File: src/rtl/ram_pkg.sv
`default_nettype none
// ============================================================================
// Module      : ram_pkg
// Description : Shared defaults and FSM state encoding for ram_16x8.
// Revision    : 1.0 - initial release
// ============================================================================
package ram_pkg;

    localparam int RAM_DATA_W = 8;
    localparam int RAM_ADDR_W = 4;
    localparam int RAM_DB_CYC = 16;

    typedef enum logic [2:0] {
        ST_IDLE    = 3'd0,
        ST_STABLE  = 3'd1,
        ST_WRITE   = 3'd2,
        ST_RELEASE = 3'd3,
        ST_CLEAR   = 3'd4
    } state_t;

endpackage
`default_nettype wire

File: src/rtl/btn_debounce.sv
`default_nettype none
// ============================================================================
// Module      : btn_debounce
// Description : Two-flop synchroniser for the raw write button plus the
//               stable-count counter steered by the ram_16x8 FSM.
// Revision    : 1.0 - initial release
// ============================================================================
module btn_debounce
    import ram_pkg::*;
#(
    parameter int DB_CYC = RAM_DB_CYC,
    parameter int CNT_W  = $clog2(DB_CYC + 1)
) (
    input  logic             clk,
    input  logic             clr,
    input  logic             btn_raw_i,
    input  logic             cnt_clr_i,
    input  logic             cnt_inc_i,
    output logic             btn_sync_o,
    output logic [CNT_W-1:0] cnt_o,
    output logic             cnt_done_o
);

    logic             meta_q;
    logic             sync_q;
    logic [CNT_W-1:0] cnt_q;
    logic [CNT_W-1:0] cnt_d;

    always_ff @(posedge clk or posedge clr) begin
        if (clr) begin
            meta_q <= 1'b0;
            sync_q <= 1'b0;
        end else begin
            meta_q <= btn_raw_i;
            sync_q <= meta_q;
        end
    end

    always_comb begin
        cnt_d = cnt_q;
        if (cnt_clr_i) begin
            cnt_d = '0;
        end else if (cnt_inc_i) begin
            cnt_d = cnt_q + CNT_W'(1);
        end
    end

    always_ff @(posedge clk or posedge clr) begin
        if (clr) begin
            cnt_q <= '0;
        end else begin
            cnt_q <= cnt_d;
        end
    end

    assign btn_sync_o = sync_q;
    assign cnt_o      = cnt_q;
    assign cnt_done_o = (cnt_q == CNT_W'(DB_CYC - 1));

endmodule
`default_nettype wire

File: src/rtl/ram_16x8.sv
`default_nettype none
// ============================================================================
// Module      : ram_16x8
// Description : Program/run-mode RAM with debounced pushbutton write.
//               Optional power-on clear sequence enabled by RAM_CLEAR_EN.
// Revision    : 1.0 - initial release
// ============================================================================
module ram_16x8
    import ram_pkg::*;
#(
    parameter int DATA_W = RAM_DATA_W,
    parameter int ADDR_W = RAM_ADDR_W,
    parameter int DB_CYC = RAM_DB_CYC
) (
    input  logic              clk,
    input  logic              clr,
    input  logic              prog,
    input  logic [ADDR_W-1:0] addr,
    input  logic [DATA_W-1:0] sw,
    input  logic              wr_btn,
    input  logic [DATA_W-1:0] bus_in,
    input  logic              ram_in,
    input  logic              ram_out,
    output logic [DATA_W-1:0] bus_out,
    output logic              busy,
    output logic              conflict
);

    localparam int DEPTH = 2 ** ADDR_W;
    localparam int CNT_W = $clog2(DB_CYC + 1);

    logic [DATA_W-1:0] mem [DEPTH];

    state_t            state_q;
    state_t            state_d;
    logic              conflict_q;
    logic              btn_s;
    logic              cnt_done;
    logic [CNT_W-1:0]  cnt_unused;
    logic              cnt_clr;
    logic              cnt_inc;
    logic              fsm_we;
    logic              run_we;
    logic              in_clear;

    btn_debounce #(
        .DB_CYC (DB_CYC),
        .CNT_W  (CNT_W)
    ) u_btn_debounce (
        .clk        (clk),
        .clr        (clr),
        .btn_raw_i  (wr_btn),
        .cnt_clr_i  (cnt_clr),
        .cnt_inc_i  (cnt_inc),
        .btn_sync_o (btn_s),
        .cnt_o      (cnt_unused),
        .cnt_done_o (cnt_done)
    );

`ifdef RAM_CLEAR_EN
    logic [ADDR_W-1:0] clr_addr_q;
    logic [ADDR_W-1:0] clr_addr_d;
    logic              clear_pend_q;
    logic              clr_we;

    // Set by reset, so it is high exactly on the first edge after clr falls.
    always_ff @(posedge clk or posedge clr) begin
        if (clr) begin
            clear_pend_q <= 1'b1;
            clr_addr_q   <= '0;
        end else begin
            clear_pend_q <= 1'b0;
            clr_addr_q   <= clr_addr_d;
        end
    end

    assign in_clear = (state_q == ST_CLEAR);
    assign clr_we   = in_clear;
`else
    assign in_clear = 1'b0;
`endif

    always_comb begin
        state_d = state_q;
        cnt_clr = 1'b0;
        cnt_inc = 1'b0;
        fsm_we  = 1'b0;
`ifdef RAM_CLEAR_EN
        clr_addr_d = clr_addr_q;
`endif
        case (state_q)
            ST_IDLE: begin
`ifdef RAM_CLEAR_EN
                if (clear_pend_q) begin
                    state_d    = ST_CLEAR;
                    clr_addr_d = '0;
                end else
`endif
                if (btn_s && prog) begin
                    state_d = ST_STABLE;
                    cnt_clr = 1'b1;
                end
            end
            ST_STABLE: begin
                if (!prog || !btn_s) begin
                    state_d = ST_IDLE;
                end else if (cnt_done) begin
                    state_d = ST_WRITE;
                end else begin
                    cnt_inc = 1'b1;
                end
            end
            ST_WRITE: begin
                fsm_we  = 1'b1;
                cnt_clr = 1'b1;
                state_d = ST_RELEASE;
            end
            ST_RELEASE: begin
                // Any bounce back high restarts the release count.
                if (!prog) begin
                    state_d = ST_IDLE;
                end else if (btn_s) begin
                    cnt_clr = 1'b1;
                end else if (cnt_done) begin
                    state_d = ST_IDLE;
                end else begin
                    cnt_inc = 1'b1;
                end
            end
`ifdef RAM_CLEAR_EN
            ST_CLEAR: begin
                clr_addr_d = clr_addr_q + ADDR_W'(1);
                if (clr_addr_q == '1) begin
                    state_d = ST_IDLE;
                end
            end
`endif
            default: begin
                state_d = ST_IDLE;
            end
        endcase
    end

    always_ff @(posedge clk or posedge clr) begin
        if (clr) begin
            state_q    <= ST_IDLE;
            conflict_q <= 1'b0;
        end else begin
            state_q    <= state_d;
            conflict_q <= ram_in && ram_out && !prog;
        end
    end

    assign run_we = !prog && ram_in && !in_clear;

    // Memory has no reset so clr never disturbs stored contents.
    always_ff @(posedge clk) begin
        if (fsm_we) begin
            mem[addr] <= sw;
`ifdef RAM_CLEAR_EN
        end else if (clr_we) begin
            mem[clr_addr_q] <= '0;
`endif
        end else if (run_we) begin
            mem[addr] <= bus_in;
        end
    end

    assign bus_out  = (ram_out && !ram_in && !prog) ? mem[addr] : '0;
    assign busy     = (state_q != ST_IDLE);
    assign conflict = conflict_q;

endmodule
`default_nettype wire

File: config.mk
export PLATFORM = asap7
export DESIGN_NAME = ram_16x8
export DESIGN_NICKNAME = d
export VERILOG_FILES = /design/src/rtl/ram_pkg.sv /design/src/rtl/btn_debounce.sv /design/src/rtl/ram_16x8.sv
export SDC_FILE = /design/constraint.sdc
export NUM_CORES = 1
export LEC_CHECK = 0
export BUFFER_PORTS_ARGS = -buffer_cell BUFx2_ASAP7_75t_R
export CAP_MARGIN = 20
export CORE_UTILIZATION = 40
export CORNER = BC
export DETAILED_ROUTE_END_ITERATION = 8
export SYNTH_ARGS = -nofsm -noshare
export SYNTH_HDL_FRONTEND = slang
export SYNTH_SLANG_ARGS = --single-unit
export TNS_END_PERCENT = 5
File: constraint.sdc
# times in ps, capacitances in fF
create_clock -name clk -period 360 [get_ports clk]
set_input_delay 54 -clock clk [delete_from_list [all_inputs] [get_ports clk]]
set_output_delay 54 -clock clk [all_outputs]
set_load 2 [all_outputs]
# Yosys cells after proc, flatten, opt, wreduce, memory -nomap -nowiden
# Memory sizes are Yosys's and may differ from the RTL's.
# Index checks and enable logic that the tools add are counted.
classes:
  addsub: 1
  eq_ne: 8
  muxes: 26
  bitwise: 1
  n_reduce_logical: 14
ops:
  columns: ["cell", "count"]
  rows:
  - ["$mux 3", 6]
  - ["$mux 8", 2]
  - ["$mux 1", 13]
  - ["$pmux 3 s4", 1]
  - ["$mux 5", 2]
  - ["$ne 3x3->1 const B", 3]
  - ["$eq 3x2->1 const B", 2]
  - ["$logic_and 1x1->1", 6]
  - ["$add 5x1->5 const B", 1]
  - ["$eq 5x4->1 const B", 1]
  - ["$reduce_and 4->1", 1]
  - ["$eq 3x1->1 const B", 1]
  - ["$logic_not 1->1", 3]
  - ["$logic_not 3->1", 1]
  - ["$pmux 1 s3", 1]
  - ["$reduce_bool 3->1", 1]
  - ["$ne 2x2->1 const B", 1]
  - ["$pmux 1 s2", 1]
  - ["$reduce_bool 2->1", 1]
  - ["$logic_or 1x1->1", 1]
  - ["$or 1x1->1", 1]
word_totals:
  regBits: 11
  ramBits: 128
  input_bits: 26
  output_inout_bits: 10
  word_cells: 56
  mem_count: 1
mem_list:
  columns: ["name", "depth", "word_bits", "read_ports", "rd_clocked_by_memory_dff", "write_ports", "line_no", "rtl"]
  rows:
  - ["mem", 16, 8, 1, 0, 1, "ram_16x8.sv:32", "logic [DATA_W-1:0] mem [DEPTH];"]

# Longest topological paths before layout
# Gate-level depths: netlist of run 1.
logic_depth:
  word_depth: 7
  ltp_mapped: 8
  mapped_depth_nobuf: 5

# Cells and area by module
# From an unflattened synthesis of run 1, not the netlist that was laid out.
unflattened:
  hier_cells: 773
  hier_area_um2: 101.331
modules_own_cells:
  columns: ["mod", "n_inst", "cells_each", "area_each_um2", "seq_area_each_um2"]
  rows:
  - ["ram_16x8", 1, 739, 96.476, 38.462]
  - ["btn_debounce", 1, 34, 4.855, 2.654]

# Worst setup path after synthesis of run 1
# Ideal clock, no wire load.
synth_timing:
  kind: "input to output"
  start: "input port addr[0]"
  end: "output port bus_out[6]"
  t_arrival_ps: 182.2
  required_time_ps: 306.0
  setup_slack_ps: 123.8
  stages: 6
  path_buffers: 2
  cell_sequence: "BUFx3 > BUFx2 > NAND2x1 > OA211x2 > OR3x1 > AO33x2"
synth_between:
  elab_chain_cells: 2
synth_rtl:
  columns: ["element", "line_no", "rtl"]
  rows:
  - ["start, declared", "ram_16x8.sv:18", "input logic [ADDR_W-1:0] addr,"]
  - ["$mem_v2 16x8", null, null]
  - ["$mux 8", "ram_16x8.sv:169", "assign bus_out = (ram_out && !ram_in && !prog) ? mem[addr] : '0;"]
  - ["end, declared", "ram_16x8.sv:24", "output logic [DATA_W-1:0] bus_out,"]
# No other way between the ends.

# Final worst setup path of run 1
layout_timing:
  start: "input port addr[0]"
  end: "output port bus_out[1]"
# Same word-level chain as after synthesis.

==> Flow_metrics.wiki, run 1 <==
{| class="wikitable"
! Metric !! Value
|-
| Aggregate negative setup slack || 0 ps
|-
| Mapped cell area || 102 µm²
|-
| Syn_area_per_cell || ~0.13 µm²
|-
| First-pass DRT Iterations || 4
|-
| Sequential element share of the synthesized area || 0.404
|-
| Maximum fanout along the worst path || 23
|-
| Worst clock skew on the final layout || roughly 5.7 ps
|-
| Total number of H-tree levels || 4
|-
| Endpoints failing hold || 0
|-
| Final setup violation count || 0
|-
| Final WS setup || 69.2 ps
|-
| Slowest CP cell || BUFx3
|-
| Cell area after placement || between 100 and 150 µm²
|-
| Unrepaired setup endpoints after global routing || no
|-
| Class of the tightest hold or removal check || in -> reg
|-
| Buffer levels on the longest clock path || 2
|-
| Post-route standard cell area excluding fillers || between 100 and 150 µm²
|-
| Area grow syn2layout || 4.77%
|-
| Final core utilization || 0.429
|-
| Slew at the pin with the worst max-slew slack || between 100 and 150 ps
|-
| Area of the core || ~250 µm²
|-
| Num CTS Buffers || 17
|-
| M2 global-route usage || 0.193
|-
| Total Wirelength || just over 2000 µm
|-
| Share of final-layout standard cells stronger than drive strength 1 || 0.389
|-
| Remaining routing DRC violations || 0
|-
| Slew Viols, Final || 0
|-
| Overflow left after global routing || 0
|-
| Area of the multi-input gates || a little under 50 µm²
|-
| Overall track demand over capacity in global routing || 0.0774
|-
| Die height || ~18 µm
|-
| Max capacitance violation total || 0
|-
| Wire length of the first global-routing pass || around 3100 µm
|-
| Resized Gates After CTS || 0
|-
| Post-detailed-placement half-perimeter wirelength || ~1400 µm
|-
| CP delay by family, top || buffers and inverters
|-
| Place WS || 74.7 ps
|-
| Critical path launch point || addr[0]
|-
| Largest net degree at the start of global routing || between 40 and 50
|-
| RD Place Congestion || 0.552
|-
| Hold Crit Start || ram_out
|-
| Worst hold slack across all endpoints || approximately 4.8 ps
|-
| Number of cells produced by synthesis || ~790
|-
| F_max || ~3400 MHz
|-
| Min Clock Period, post-route || between 200 and 300 ps
|-
| Total power of the final layout || 1.94 mW
|-
| Number of clock sinks seen by CTS || approximately 140
|-
| Die Width || about 18 µm
|-
| Number of fill cells || approximately 1200
|-
| Std cell rows || slightly below 60
|-
| Number of top-level design ports || 36
|-
| Drt via density || slightly above 7
|-
| Cell at the root of the clock tree || BUFx4
|-
| Headroom to the max-slew limit || 0.644
|-
| Arrival time of data at the critical path endpoint || 237 ps
|-
| Count of distinct cell types in the synthesized netlist || 30
|-
| Maximum resistive drop on vdd || between 5 and 6 mV
|-
| DIE AREA || approximately 320 µm²
|-
| Most frequent cell on the critical path || BUFx3
|-
| Final ANT Viol Nets || 0
|-
| Required time at the endpoint of the critical path || a little over 300 ps
|-
| Total number of vias || 6577
|-
| I/O Buffers || 35
|-
| Placed cell count || 884
|-
| Critical Path Max Stage Delay || roughly 38 ps
|-
| Share of the clock period used by the worst path after layout || 0.808
|-
| #FFs+latches synth || between 100 and 150
|-
| Vias in the first global route || 5854
|-
| P_leak || 64.5 nW
|-
| Latest clock arrival within the worst-skew pair || 64 ps
|-
| Number of warnings reported in the yosys synthesis log || 1
|-
| Number of buffers and inverters on the critical path || 3
|-
| Sequential cell area in the final layout || approximately 41 µm²
|-
| GRT Max-Usage Layer || M2
|-
| Kind of start point of the critical path || primary input
|-
| Status || finished clean
|-
| M3 track demand over resource || 0.146
|-
| Iteration-0 DRC count of the detailed router || ~180
|-
| Clock slew at the register clock pins of the worst setup and hold paths || 13 ps
|-
| Initial core utilization || 0.409
|-
| Worst setup path class || in -> out
|-
| Sort of element at the end of the critical path || primary output
|-
| Leading cell type in the layout, fill and taps excluded || NAND2x1
|-
| Average wire length per cell after detail routing || 2.21 µm
|-
| Power density over cell area || between 15000 and 20000 nW/µm²
|-
| Antenna diode count || 0
|-
| Post-route insts no fill || a little over 900
|-
| Critical Path, Cell by Cell || BUFx3 > BUFx3 > NAND2x1 > OA211x2 > OR3x1 > AO33x2 > BUFx2
|-
| Leading cell types in the layout, fill and taps excluded || NAND2x1, OA21x2, DFFHQNx1
|-
| Final nets || 816
|-
| TritonCTS clock tree || done
|-
| R2r startpoint || state_q[0]
|-
| GRT M4 Usage || 0.0211
|}
[flip-flops by register name, summed over array words and instances (netlist names)]
name and cells:
u_btn_debounce.meta_q 1, u_btn_debounce.btn_sync_o 1, state_q 2, conflict 1, u_btn_debounce.cnt_o 5, mem 128
[synthesized netlist by cell type]
| cell | instances | area [µm²] |
|---|---|---|
| AND2x2 | 11 | 0.962 |
| AND3x1 | 3 | 0.262 |
| AND4x1 | 2 | 0.204 |
| AO211x2 | 1 | 0.233 |
| AO21x1 | 1 | 0.0875 |
| AO21x2 | 8 | 0.816 |
| AO32x1 | 1 | 0.117 |
| AO33x2 | 8 | 1.17 |
| AOI21x1 | 1 | 0.117 |
| AOI22x1 | 1 | 0.146 |
| BUFx12f | 10 | 2.62 |
| BUFx2 | 24 | 1.75 |
| BUFx3 | 24 | 2.10 |
| BUFx6f | 12 | 1.75 |
| DFFASRHQNx1 | 10 | 3.79 |
| DFFHQNx1 | 128 | 37.3 |
| INVx1 | 74 | 3.24 |
| INVx2 | 3 | 0.175 |
| INVx3 | 1 | 0.0729 |
| INVx4 | 1 | 0.0875 |
| NAND2x1 | 204 | 17.8 |
| NOR2x1 | 3 | 0.262 |
| OA211x2 | 67 | 7.81 |
| OA21x2 | 132 | 13.5 |
| OAI22x1 | 3 | 0.437 |
| OR2x2 | 2 | 0.175 |
| OR3x1 | 33 | 2.89 |
| OR4x1 | 13 | 1.33 |
| OR5x1 | 4 | 0.467 |
| TIEHIx1 | 1 | 0.0437 |
[logic make-up (layout without fill, tap and decap cells)]
kind of cell,Yosys count,count (layout),share of synthesized area
other,1,10,0.000430
and+or+nand+nor,275,275,0.240
buffers and inverters,149,157,0.116
DFF,138,138,0.404
AOI/OAI and AO/OA,223,223,0.240
[worst reg2reg max path: cells and delay by family, from the launching register on]
family          cells  stage delay (ps)
compound gates      2               64
flops               1               63
simple gates        2              112
[per-layer routing]
| metal | share of wire | routed length, µm |
|---|---|---|
| M3 | 0.48 | 963 |
| M5 | 0.017 | 34 |
| M6 | 0 | 0 |
| M2 | 0.45 | 904 |
| M4 | 0.062 | 125 |
| M7 | 0 | 0 |
[what timing repair did]
| item | in CTS | in global routing |
|---|---|---|
| setup buffers | 0 | 0 |
| endpoints found under the hold margin | 1 | 10 |
| hold buffers | 2 | 1 |
[layout make-up]
cell class,instances,area share
Clock buffer,19,0.0354
Clock inverter,13,0.0181
Timing Repair Buffer,46,0.0338
Multi-Input combinational cell,498,0.458
Sequential cell,138,0.386
Tap cell,116,0.0317
Inverter,79,0.0335
Tie cell,10,0.00410
[worst paths after layout]
path                                             endpoint  slack [ps]  cells after the start
min in group asynchronous         u_btn_debounce.cnt_o[2]          13                      3
worst min-delay path                             conflict           5                      2
worst max register to register                  mem[2][1]         112                      4
max in group asynchronous         u_btn_debounce.cnt_o[0]         331                      3
worst max-delay path                           bus_out[1]          69                      7
worst min register to register  u_btn_debounce.btn_sync_o          32                      1
[power by group]
group	total, mW	internal (mW)	switching (mW)
registers	0.901	0.789	0.112
clock network	0.595	0.321	0.274
logic	0.442	0.266	0.176
total	1.94	1.38	0.562
Power figures use the tool's default switching activity.
==> inputs of run 2 (changes only) <==
==> constraint.sdc (replaced) <==
# times in ps, capacitances in fF
create_clock -name clk -period 290 [get_ports clk]
set_input_delay 43.5 -clock clk [delete_from_list [all_inputs] [get_ports clk]]
set_output_delay 43.5 -clock clk [all_outputs]
set_load 2 [all_outputs]
==> Flow_metrics.wiki, run 2 (synthesis results as in run 1) <==
{| class="wikitable"
! Metric !! Value
|-
| Initial core utilization || 0.409
|-
| Placed cell count || around 890
|-
| Number of top-level design ports || 36
|-
| Buffer levels on the longest clock path || 2
|-
| Area grow syn2layout || 5.46%
|-
| Num CTS Buffers || 17
|-
| Overflow left after global routing || 0
|-
| Endpoints failing hold || 0
|-
| First-pass DRT Iterations || 4
|-
| Vias in the first global route || around 6000
|-
| Setup slack of the worst register-to-register path || between 40 and 50 ps
|-
| Sort of element at the end of the critical path || primary output
|-
| Maximum resistive drop on vdd || between 7 and 8 mV
|-
| Maximum fanout along the worst path || 24
|-
| Number of clock sinks seen by CTS || ~140
|-
| Required time at the endpoint of the critical path || ~250 ps
|-
| Critical Path, Cell by Cell || BUFx3 > BUFx6f > NAND2x1 > OA211x2 > OR3x1 > AO33x2 > BUFx2
|-
| Share of the clock period used by the worst path after layout || 0.908
|-
| Std cell rows || 58
|-
| Remaining routing DRC violations || 0
|-
| Iteration-0 DRC count of the detailed router || 144
|-
| Final core utilization || 0.432
|-
| Die height || 17.9 µm
|-
| RD Place Congestion || between 0.5 and 0.6
|-
| Final nets || slightly above 800
|-
| P_leak || ~66 nW
|-
| Aggregate negative setup slack || 0 ps
|-
| Total number of H-tree levels || 4
|-
| Average wire length per cell after detail routing || 2.16 µm
|-
| Post-route insts no fill || around 930
|-
| R2r startpoint || state_q[0]
|-
| Leading cell type in the layout, fill and taps excluded || NAND2x1
|-
| Area of the multi-input gates || slightly below 50 µm²
|-
| Total Wirelength || ~2000 µm
|-
| Critical Path Max Stage Delay || between 30 and 40 ps
|-
| Slew at the pin with the worst max-slew slack || 115 ps
|-
| Share of final-layout standard cells stronger than drive strength 1 || 0.396
|-
| Cell at the root of the clock tree || BUFx4
|-
| Place WS || between 30 and 40 ps
|-
| Post-detailed-placement half-perimeter wirelength || around 1300 µm
|-
| Final setup violation count || 0
|-
| Final WS setup || approximately 27 ps
|-
| Class of the tightest hold or removal check || in -> async
|-
| Die Width || around 18 µm
|-
| Worst clock skew on the final layout || roughly 5 ps
|-
| Overall track demand over capacity in global routing || 0.0766
|-
| R2R Path End || mem[3][5]
|-
| I/O Buffers || 35
|-
| Slew Viols, Final || 0
|-
| Drt via density || slightly above 7
|-
| Status || finished clean
|-
| Number of fill cells || approximately 1200
|-
| Min Clock Period, post-route || 263 ps
|-
| Largest net degree at the start of global routing || around 40
|-
| Wire length of the first global-routing pass || between 3000 and 4000 µm
|-
| Area of the core || between 200 and 250 µm²
|-
| Unrepaired setup endpoints after global routing || no
|-
| Worst setup path class || in -> out
|-
| Latest clock arrival within the worst-skew pair || 63 ps
|-
| Number of flip-flops in the largest register || between 100 and 150
|-
| Leading cell types in the layout, fill and taps excluded || NAND2x1, OA21x2, DFFHQNx1
|-
| TritonCTS clock tree || done
|-
| F_max || ~3800 MHz
|-
| Number of buffers inserted to repair setup after CTS || 0
|-
| Arrival time of data at the critical path endpoint || about 220 ps
|-
| Sequential cell area in the final layout || between 40 and 50 µm²
|-
| Kind of start point of the critical path || primary input
|-
| Biggest register || mem
|-
| Clock slew at the register clock pins of the worst setup and hold paths || 14 ps
|-
| DIE AREA || 322 µm²
|-
| Power density over cell area || about 22000 nW/µm²
|-
| Slowest CP cell || AO33x2
|-
| Total number of vias || ~6700
|-
| Max capacitance violation total || 0
|-
| Antenna diode count || 0
|-
| Worst reg-to-reg path cell count || 4
|-
| Final ANT Viol Nets || 0
|-
| Headroom to the max-slew limit || 0.641
|}
## run 2: report_power, final
group	internal [mW]	switching (mW)	leakage, nW
sequential	0.980	0.139	18.9
clock	0.423	0.320	4.68
combinational	0.334	0.215	42.0
## run 2: worst max-delay path by stage
stage,from,to,slack [ps],cells after the start
2_1_floorplan,addr[0],bus_out[6],75,6
3_3_place_gp,addr[0],bus_out[7],33,7
3_5_place_dp,addr[0],bus_out[1],31,7
4_1_cts,addr[0],bus_out[1],31,7
5_1_grt,addr[0],bus_out[5],25,7
6_report,addr[0],bus_out[6],27,7
## run 2: per-stage QoR
stage                     hold slack, ps  cell area, µm²  power (mW)
after detailed placement            32.2             102        1.69
after floorplan                     30.8             102        1.63
final                               3.05             107        2.41
after global placement              31.4             102        1.69
after CTS                          0.212             107        2.42
after global routing                2.12             107        2.48
## run 2: per-layer routing
layer / track usage / routed length [µm] / vias up
M4: 0.0204 / 141 / 28
M1: - / - / 2636
M6: 0 / 0 / 0
M5: 0.0179 / 32 / 0
M2: 0.200 / 925 / 3761
M3: 0.138 / 905 / 278
M7: 0 / 0 / -
## run 2: area by class of cell
cell class / count / area share
Clock buffer: 21 / 0.0386
Clock inverter: 11 / 0.0111
Tie cell: 10 / 0.00408
Inverter: 79 / 0.0333
Sequential cell: 138 / 0.383
Tap cell: 116 / 0.0315
Multi-Input combinational cell: 498 / 0.455
Timing Repair Buffer: 56 / 0.0435
## run 2: critical path: cells and delay by family
kind | cells | cell delay [ps]
buffers and inverters | 3 | 71
and+or+nand+nor | 2 | 30
AOI/OAI and AO/OA | 2 | 58
## run 2: what timing repair did
item	4_1_cts	5_1_grt
hold endpoints to repair	12	1
resized for setup	0	0
hold buffers	5	1
